$ cat src/rtl/priority_encoder_pkg.sv
`default_nettype none
// ============================================================================
//  Module      : priority_encoder_pkg
//  Description : Shared constants, FSM state type and helper functions for
//                the registered 8-to-3 priority encoder.
//                  N_REQ      - number of request lines (8)
//                  IDX_W      - index width (3)
//                  state_t    - IDLE / PRESENT
//                  encode_msb - index of the highest set bit (0 if none)
//                  popcount8  - number of set bits in an 8-bit vector
//  Revision    : 1.0 - initial release
// ============================================================================
package priority_encoder_pkg;

    localparam int N_REQ = 8;
    localparam int IDX_W = 3;

    typedef enum logic [0:0] {
        IDLE    = 1'b0,
        PRESENT = 1'b1
    } state_t;

    // Ascending scan: the last set bit seen is the highest one.
    function automatic logic [IDX_W-1:0] encode_msb(input logic [N_REQ-1:0] vec);
        logic [IDX_W-1:0] idx;
        idx = '0;
        for (int i = 0; i < N_REQ; i++) begin
            if (vec[i]) idx = IDX_W'(i);
        end
        return idx;
    endfunction

    function automatic logic [3:0] popcount8(input logic [N_REQ-1:0] vec);
        logic [3:0] cnt;
        cnt = '0;
        for (int i = 0; i < N_REQ; i++) begin
            cnt = cnt + {3'b000, vec[i]};
        end
        return cnt;
    endfunction

endpackage
`default_nettype wire

$ cat src/rtl/prio_enc_core.sv
`default_nettype none
// ============================================================================
//  Module      : prio_enc_core
//  Description : Combinational 8-to-3 priority encoder, bit 7 highest.
//  Ports       : i_req [7:0] - request vector
//                o_idx [2:0] - index of highest set bit (0 when none set)
//                o_any       - at least one bit of i_req is set
//  Revision    : 1.0 - initial release
// ============================================================================
module prio_enc_core
    import priority_encoder_pkg::*;
(
    input  logic [N_REQ-1:0] i_req,
    output logic [IDX_W-1:0] o_idx,
    output logic             o_any
);

    assign o_idx = encode_msb(i_req);
    assign o_any = |i_req;

endmodule
`default_nettype wire

$ cat src/rtl/priority_encoder.sv
`default_nettype none
// ============================================================================
//  Module      : priority_encoder
//  Description : Registered 8-to-3 priority encoder with request latching and
//                a valid/acknowledge handshake. Requests collect in a pending
//                register; the highest pending index is presented on Y with V
//                until ACK, with no pre-emption while presenting.
//  Ports       : CLK        - clock, rising edge
//                RST_N      - asynchronous active-low reset
//                A   [7:0]  - request lines, bit i requests index i
//                E          - capture enable (pending bits are kept when low)
//                ACK        - consumer accepts the presented index
//                Y   [2:0]  - presented index (registered)
//                V          - Y valid (registered)
//                CNT [3:0]  - number of pending requests (registered)
//  Config      : PRIORITY_ENCODER_EDGE_EN - when defined, only 0->1
//                transitions of A (qualified by E) are captured; otherwise
//                capture is level-sensitive.
//  Revision    : 1.0 - initial release
// ============================================================================
module priority_encoder #(
    parameter int N_REQ = 8,
    parameter int IDX_W = 3
) (
    input  logic             CLK,
    input  logic             RST_N,
    input  logic [N_REQ-1:0] A,
    input  logic             E,
    input  logic             ACK,
    output logic [IDX_W-1:0] Y,
    output logic             V,
    output logic [3:0]       CNT
);

    import priority_encoder_pkg::*;

    state_t           r_state;
    logic [N_REQ-1:0] r_p;
    logic [IDX_W-1:0] r_y;
    logic             r_v;
    logic [3:0]       r_cnt;

    logic [N_REQ-1:0] w_cap;
    logic [N_REQ-1:0] w_clr;
    logic [N_REQ-1:0] w_p_next;
    logic [IDX_W-1:0] w_idx;
    logic             w_any;

`ifdef PRIORITY_ENCODER_EDGE_EN
    // A_d follows A on every edge regardless of E, so a rise seen while E is
    // low is consumed and never captured later.
    logic [N_REQ-1:0] r_a_d;

    always_ff @(posedge CLK or negedge RST_N) begin
        if (!RST_N) begin
            r_a_d <= '0;
        end else begin
            r_a_d <= A;
        end
    end

    assign w_cap = E ? (A & ~r_a_d) : '0;
`else
    assign w_cap = E ? A : '0;
`endif

    // Only an acknowledged, valid index is cleared; ACK in IDLE does nothing.
    assign w_clr = (r_v && ACK) ? ({{(N_REQ-1){1'b0}}, 1'b1} << r_y) : '0;

    // Set wins over clear so a re-request in the ack cycle stays pending.
    assign w_p_next = (r_p & ~w_clr) | w_cap;

    prio_enc_core u_core (
        .i_req (w_p_next),
        .o_idx (w_idx),
        .o_any (w_any)
    );

    always_ff @(posedge CLK or negedge RST_N) begin
        if (!RST_N) begin
            r_state <= IDLE;
            r_p     <= '0;
            r_y     <= '0;
            r_v     <= 1'b0;
            r_cnt   <= '0;
        end else begin
            r_p   <= w_p_next;
            r_cnt <= popcount8(w_p_next);
            case (r_state)
                IDLE: begin
                    if (w_any) begin
                        r_state <= PRESENT;
                        r_y     <= w_idx;
                        r_v     <= 1'b1;
                    end
                end
                PRESENT: begin
                    // Y is frozen until ACK: later higher-priority arrivals wait.
                    if (ACK) begin
                        if (w_any) begin
                            r_y <= w_idx;
                        end else begin
                            r_state <= IDLE;
                            r_v     <= 1'b0;
                        end
                    end
                end
                default: begin
                    r_state <= IDLE;
                    r_v     <= 1'b0;
                end
            endcase
        end
    end

    assign Y   = r_y;
    assign V   = r_v;
    assign CNT = r_cnt;

endmodule
`default_nettype wire

$ cat config.mk
export PLATFORM = asap7
export DESIGN_NAME = priority_encoder
export DESIGN_NICKNAME = d
export VERILOG_FILES = /design/src/rtl/priority_encoder_pkg.sv /design/src/rtl/prio_enc_core.sv /design/src/rtl/priority_encoder.sv
export SDC_FILE = /design/constraint.sdc
export NUM_CORES = 1
export LEC_CHECK = 0
export BUFFER_PORTS_ARGS = -buffer_cell BUFx2_ASAP7_75t_R
export CAP_MARGIN = 25
export CELL_PAD_IN_SITES_DETAIL_PLACEMENT = 0
export CELL_PAD_IN_SITES_GLOBAL_PLACEMENT = 1
export CORE_MARGIN = 1
export CORE_UTILIZATION = 44
export CORNER = BC
export CTS_CLUSTER_DIAMETER = 15
export DETAILED_ROUTE_END_ITERATION = 10
export PLACE_DENSITY_LB_ADDON = 0.12
export SLEW_MARGIN = 20
export SYNTH_ARGS = -nofsm -noshare
export SYNTH_HDL_FRONTEND = slang
export SYNTH_SLANG_ARGS = --single-unit
$ cat constraint.sdc
# times in ps, capacitances in fF
create_clock -name CLK -period 410 [get_ports CLK]
set_input_delay 41 -clock CLK [delete_from_list [all_inputs] [get_ports CLK]]
set_output_delay 41 -clock CLK [all_outputs]
set_load 0.5 [all_outputs]
==> summary.md, run 1 <==
| Metric | Value |
|---|---|
| Die W | `7.70 um` |
| Area of the multi-input gates | `about 6.1 sq um` |
| Detailed-route via count | `958` |
| Nets | `roughly 150` |
| Final setup viols | `0` |
| Post-CTS Hold Fix Bufs | `0` |
| Warnings from Yosys | `1` |
| R2R cell count | `12` |
| Distinct cells, synth | `28` |
| H-tree depth | `1` |
| Leak Pwr | `8.43 nW` |
| Asr flop ratio synth | `between 90% and 100%` |
| Critical Path Sink Type | `flop` |
| Synth Area per Inst | `0.147 sq um` |
| Clk sinks | `17` |
| Skew-Pair Late Insertion Delay | `between 30 and 40 ps` |
| Max Clk Rate | `2660 MHz` |
| Max-Cap Viols | `0` |
| Final core occ | `56.5%` |
| CTS root buf | `BUFx2` |
| First DRT Iteration DRCs | `9` |
| Required time of the worst setup path | `429 ps` |
| Die area | `59.3 sq um` |
| Drc violations | `0` |
| Row count | `20` |
| Worst setup path start | `V` |
| Most frequent CP cell | `FAx1` |
| Seq/Total Area, Yosys | `45.1%` |
| CORE AREA | `30.6 sq um` |
| Leading register cell type out of synthesis | `DFFASRHQNx1` |
| HPWL Detailed | `193 um` |
| Cells along the critical path | `INVx2 > AND5x1 > OA21x2 > FAx1 > FAx1 > INVx1 > FAx1 > INVx1 > FAx1 > OR3x1 > INVx1 > AND3x1` |
| Via density | `5.60` |
| WL/cell | `1.42 um` |
| Die H | `7.70 um` |
| Setup_tns | `0 ps` |
| Vias in the first global route | `917` |
| Crit Path Category | `reg -> reg` |
| GRT overflow | `0` |
| Share of layout cells above drive strength 1 | `33.6%` |
| Synthesized flop and latch total | `17` |
| Power Dens Cells | `12400 nW/um^2` |
| CP Max Fanout | `7` |
| Crit start category | `flop` |
| # IOs | `20` |
| R2r startpoint | `V` |
| Placer Congestion | `0.483` |
| I/O Buffers | `19` |
| Initial Utilization | `46.7%` |
| Fin crit share | `91.7%` |
| Setup repair after global routing missed its margin | `no` |
| TritonCTS Buffers | `3` |
| Top post-synthesis cells by area | `DFFASRHQNx1 (45%), FAx1 (5.7%), OA21x2 (5.7%)` |
| Hold Path Class | `in -> async` |
| Diode count | `0` |
| CTS tree | `built` |
| FILL cells | `~170` |
| Slew Limit Fails | `0` |
| CTS clk-pin slew, worst paths | `22 ps` |
| Largest area contributor in the netlist | `DFFASRHQNx1` |
| Post-cts resize count | `0` |
| Final Hold Viols | `0` |
| Share of the synthesized area in the top cell type | `45.1%` |
| Post-CTS Setup Repair Bufs | `0` |
| Most frequent cell after synthesis | `INVx1` |
| Commonest cells post-synth | `INVx1 (18), DFFASRHQNx1 (17), OA21x2 (8), NAND2x1 (7)` |
| Pin count of the biggest net entering global routing | `18` |
| Max Clock Skew | `between 2 and 3 ps` |
| Critical path's largest stage delay | `62 ps` |
| Critical Path AT | `395 ps` |
| Critical path's top delay family | `adder cells` |
| First-pass GRT wire length | `410 um` |
| Register area | `6.44 sq um` |
| Crit path max-delay cell type | `DFFASRHQNx1` |
| Routed Antenna Nets | `0` |
| P&R area growth vs syn | `20.9%` |
| Pre-Repair DR Iteration Count | `2` |
| Reg2Reg Setup Slack | `34 ps` |
| Rel. slew slack | `82.8%` |
| Clock Tree Buf Depth | `2` |
| Slew @ Worst Pin | `55.0 ps` |
| Critical path buffers and inverters | `4` |
| Max VDD drop | `4880 uV` |
| Syn Inst Count | `97` |
| Tot GR Track Use | `5.45%` |
| R2r endpoint | `CNT[3]` |
| Outcome | `finished, final reports clean` |
| WL final | `243 um` |
| Period minus WS final | `~380 ps` |
| Mapped cell area | `between 10 and 15 sq um` |
-- final cells by class --
class,count,area share [%]
Tap cell,40,6.75
Sequential cell,17,37.3
Multi-Input combinational cell,51,35.4
Clock buffer,4,1.69
Inverter,23,6.58
Tie cell,17,4.30
Timing Repair Buffer,19,8.01
-- per-layer routing --
metal	GRT usage [%]	vias up	share of wire, %	wire length [um]
M7	0	-	0	0
M1	-	361	-	-
M5	2.09	0	4.5	11
M4	1.77	14	8.6	21
M6	0	0	0	0
M3	10.5	51	48	117
M2	12.3	532	39	94
-- flip-flops by register name, indices dropped and copies added, names as in the netlist --
signal	cells
r_state	1
r_p	8
CNT	4
Y	3
V	1
-- placed cells by master, fill, tap and decap left out --
cell type    Yosys  routed
AND3x1           1       1
AND4x1           1       1
AND5x1           2       2
AO21x1           2       2
AO221x1          1       1
AO22x1           2       2
AO22x2           3       3
AOI211x1         1       1
AOI21x1          1       1
AOI22x1          1       1
BUFx2            0      23
DFFASRHQNx1     17      17
FAx1             4       4
INVx1           18      18
INVx2            3       3
INVx4            2       2
NAND2x1          7       7
NOR2x1           3       3
NOR3x2           1       1
OA21x2           8       8
OAI21x1          3       3
OR2x2            2       2
OR3x1            2       2
OR4x2            1       1
OR5x1            4       4
TIEHIx1          1      17
XOR2x2           1       1
-- cells by family after synthesis --
group                      share of synthesized area, %
AOI/OAI and AO/OA                                  18.3
xor gates and xnor gates                           1.12
adders and majority gates                          5.71
buffers and inverters                              11.8
DFF                                                45.1
other                                             0.306
and+or+nand+nor                                    17.6
-- metrics by stage --
stage / std cells / total power [W] / area, sq um / hold slack (ps) / setup WS, ps
global placement: 167 / 0.000183 / 17.0 / 42.0 / 44.4
floorplan: 113 / 0.000169 / 15.0 / 24.1 / 59.8
finish: 171 / 0.000215 / 17.3 / 11.7 / 34.1
CTS: 171 / 0.000215 / 17.3 / 12.5 / 35.0
global route: 171 / 0.000223 / 17.3 / 10.7 / 14.1
detailed placement: 167 / 0.000184 / 17.0 / 42.4 / 40.0
-- power by group --
| part | internal (W) | switching [W] | leakage, nW |
|---|---|---|---|
| sequential | 0.0000791 | 0.00000825 | 2.14 |
| combinational | 0.0000455 | 0.0000495 | 6.12 |
| clock | 0.0000130 | 0.0000194 | 0.174 |
| total | 0.000138 | 0.0000771 | 8.43 |
-- how the worst max path moves through the flow --
stage | end | slack [ps] | cells after the start
after floorplan | CNT[3] | 60 | 12
after global placement | CNT[3] | 44 | 12
after detailed placement | CNT[3] | 40 | 12
after CTS | CNT[3] | 35 | 12
after global routing | CNT[2] | 14 | 14
final | CNT[3] | 34 | 12
No activity file was read; power rests on OpenSTA's default activity.
==> inputs of run 2 (changes only) <==
Settings changed: CORE_UTILIZATION 44 to 47.
Clock period 410 ps to 440 ps, I/O delays scaled along.
==> run 2 against run 1 <==
  * Fmax is 0.57% lower
  * Highest routed layer unchanged
  * Register-to-register slack better by 28 ps
  * Hold slack better by 2.8 ps
  * Largest cell class unchanged
  * Global-route usage is 0.12 points higher
  * Sequential power is 6.9% lower
  * Utilization is 2.2 points higher
  * Routed wire length is 0.41% lower
==> summary.md, run 2 (synthesis results as in run 1) <==
| Metric | Value |
|---|---|
| CTS tree | `built (unchanged)` |
| Critical Path AT | `397 ps (was 395 ps)` |
| Crit Path Category | `reg -> reg (unchanged)` |
| Max reg flops | `8 (unchanged)` |
| TritonCTS Buffers | `3 (unchanged)` |
| Top Metal Used | `M5 (unchanged)` |
| Switching portion of total power | `35.8% (was 35.9%)` |
| Power Internal | `0.000128 W (was 0.000138 W)` |
| Detailed-route via count | `963 (was 958)` |
| Vias in the first global route | `874 (was 917)` |
| Most frequent CP cell | `FAx1 (unchanged)` |
| CP Max Fanout | `7 (unchanged)` |
| P&R area growth vs syn | `20.9% (unchanged)` |
| WL final | `242 um (was 243 um)` |
| First DRT Iteration DRCs | `20 (was 9)` |
| Die H | `7.52 um (was 7.70 um)` |
| Crit start category | `flop (unchanged)` |
| Sequential share of power | `40.7% (about the same)` |
| Hold Path Class | `in -> async (unchanged)` |
| Rel. slew slack | `80.7% (was 82.8%)` |
| Crit path max-delay cell type | `DFFASRHQNx1 (unchanged)` |
| Slew Limit Fails | `0 (unchanged)` |
| Die area | `56.5 sq um (was 59.3 sq um)` |
| Clk pwr share | `15.1% (about the same)` |
| Final setup viols | `0 (unchanged)` |
| Routed Antenna Nets | `0 (unchanged)` |
| Final Hold Viols | `0 (unchanged)` |
| Cells along the critical path | `INVx2 > AND5x1 > OA21x2 > FAx1 > FAx1 > INVx1 > FAx1 > INVx1 > FAx1 > OR3x1 > INVx1 > AND3x1 (unchanged)` |
| Max VDD drop | `3750 uV (was 4880 uV)` |
| # IOs | `20 (unchanged)` |
| Max-Cap Viols | `0 (unchanged)` |
| Max Clock Skew | `2.78 ps (was 2.81 ps)` |
| Diode count | `0 (unchanged)` |
| WL/cell | `1.42 um (about the same)` |
| Share of layout cells above drive strength 1 | `33.6% (unchanged)` |
| GRT overflow | `0 (unchanged)` |
| Tot GR Track Use | `5.57% (was 5.45%)` |
| Post-cts resize count | `0 (unchanged)` |
| Die W | `7.52 um (was 7.70 um)` |
| Critical Path Sink Type | `flop (unchanged)` |
| M3 wire len | `114 um (was 117 um)` |
| Power Dens Cells | `11600 nW/um^2 (was 12400 nW/um^2)` |
| CTS clk-pin slew, worst paths | `22 ps (about the same)` |
| Nets | `148 (unchanged)` |
| CTS root buf | `BUFx2 (unchanged)` |
| Post-CTS Setup Repair Bufs | `0 (unchanged)` |
| Psw | `0.0000715 W (was 0.0000771 W)` |
| Outcome | `finished, final reports clean (unchanged)` |
| FILL cells | `166 (was 174)` |
| DR WL M4 | `20 um (was 21 um)` |
| Slew @ Worst Pin | `61.9 ps (was 55.0 ps)` |
| Worst hold margin | `14.5 ps (was 11.7 ps)` |
| Commonest non-fill, non-tap cell in the layout | `BUFx2 (unchanged)` |
| Post-CTS Hold Fix Bufs | `0 (unchanged)` |
| I/O Buffers | `19 (unchanged)` |
| Critical path's top delay family | `adder cells (unchanged)` |
| Pin count of the biggest net entering global routing | `18 (unchanged)` |
| Setup_tns | `0 ps (unchanged)` |
| Row count | `20 (unchanged)` |
| Most flop-heavy register | `r_p (unchanged)` |
| Critical path's largest stage delay | `62 ps (about the same)` |
| Drc violations | `0 (unchanged)` |
| H-tree depth | `1 (unchanged)` |
| HPWL Detailed | `193 um (about the same)` |
| Area of the multi-input gates | `6.12 sq um (unchanged)` |
| Setup repair after global routing missed its margin | `no (unchanged)` |
| Register area | `6.44 sq um (unchanged)` |
| Pre-Repair DR Iteration Count | `2 (unchanged)` |
| First-pass GRT wire length | `405 um (was 410 um)` |
| Wl on M2 | `93 um (was 94 um)` |
| Commonest cells after routing, fill and taps aside | `BUFx2 (23), INVx1 (18), DFFASRHQNx1 (17), TIEHIx1 (17), OA21x2 (8) (unchanged)` |
| Via density | `5.63 (was 5.60)` |
| Clock Tree Buf Depth | `2 (unchanged)` |
| Initial Utilization | `48.6% (was 46.7%)` |
| Fin crit share | `85.9% (was 91.7%)` |
| Placer Congestion | `0.473 (was 0.483)` |
| Combinational Power Share | `44.2% (about the same)` |
| Skew-Pair Late Insertion Delay | `33 ps (was 32 ps)` |
| Required time of the worst setup path | `459 ps (was 429 ps)` |
| Critical path buffers and inverters | `4 (unchanged)` |
| Period minus WS final | `378 ps (was 376 ps)` |
| CORE AREA | `29.5 sq um (was 30.6 sq um)` |
| Leak Pwr | `8.43 nW (unchanged)` |
| Max Clk Rate | `2650 MHz (was 2660 MHz)` |
| Clk sinks | `17 (unchanged)` |
==> run 2: cell counts in the layout (fill, tap and decap cells not counted) <==
No cell type changed its count.
==> run 2: power by group through the flow <==
| stage | registers [W] | clock network [W] | logic, W |
|---|---|---|---|
| final | 0.0000813 | 0.0000301 | 0.0000884 |
| after floorplan | 0.0000824 | 0 | 0.0000753 |
| after CTS | 0.0000815 | 0.0000307 | 0.0000889 |
| after global placement | 0.0000831 | 0 | 0.0000874 |
| after global routing | 0.0000821 | 0.0000322 | 0.0000927 |
| after detailed placement | 0.0000833 | 0 | 0.0000887 |
==> run 2: layout make-up <==
cell class | instances | area share, %
Clock buffer | 4 | 1.69
Inverter | 23 | 6.58
Multi-Input combinational cell | 51 | 35.4
Sequential cell | 17 | 37.3
Tap cell | 40 | 6.75
Tie cell | 17 | 4.30
Timing Repair Buffer | 19 | 8.01
==> run 2: path summary, 6_finish.rpt <==
kind / start / to / slack [ps] / depth (start not counted)
min in group CLK: A[5] / r_p[5] / 29 / 2
worst max register to register: V / CNT[3] / 62 / 12
max in group asynchronous: RST_N / Y[0] / 411 / 1
worst max-delay path: V / CNT[3] / 62 / 12
worst min register to register: r_p[3] / r_p[3] / 43 / 1
worst min-delay path: RST_N / V / 14 / 1
==> run 2: per-layer routing <==
layer | up-vias | global-route usage (%)
M1 | 360 | -
M2 | 529 | 13.1
M3 | 59 | 10.2
M4 | 15 | 1.51
M5 | 0 | 2.86
M6 | 0 | 0
M7 | - | 0
==> run 2: metrics by stage <==
| stage | cell area, sq um | power, W | worst slack (ps) | cells | util [%] |
|---|---|---|---|---|---|
| 2_1_floorplan | 15.0 | 0.000158 | 89.8 | 113 | - |
| 3_5_place_dp | 17.0 | 0.000172 | 69.0 | 167 | 57.7 |
| 5_1_grt | 17.3 | 0.000207 | 48.3 | 171 | 58.7 |
| 4_1_cts | 17.3 | 0.000201 | 64.0 | 171 | 58.7 |
| 3_3_place_gp | 17.0 | 0.000171 | 75.6 | 167 | 57.7 |
| 6_report | 17.3 | 0.000200 | 61.9 | 171 | 58.7 |
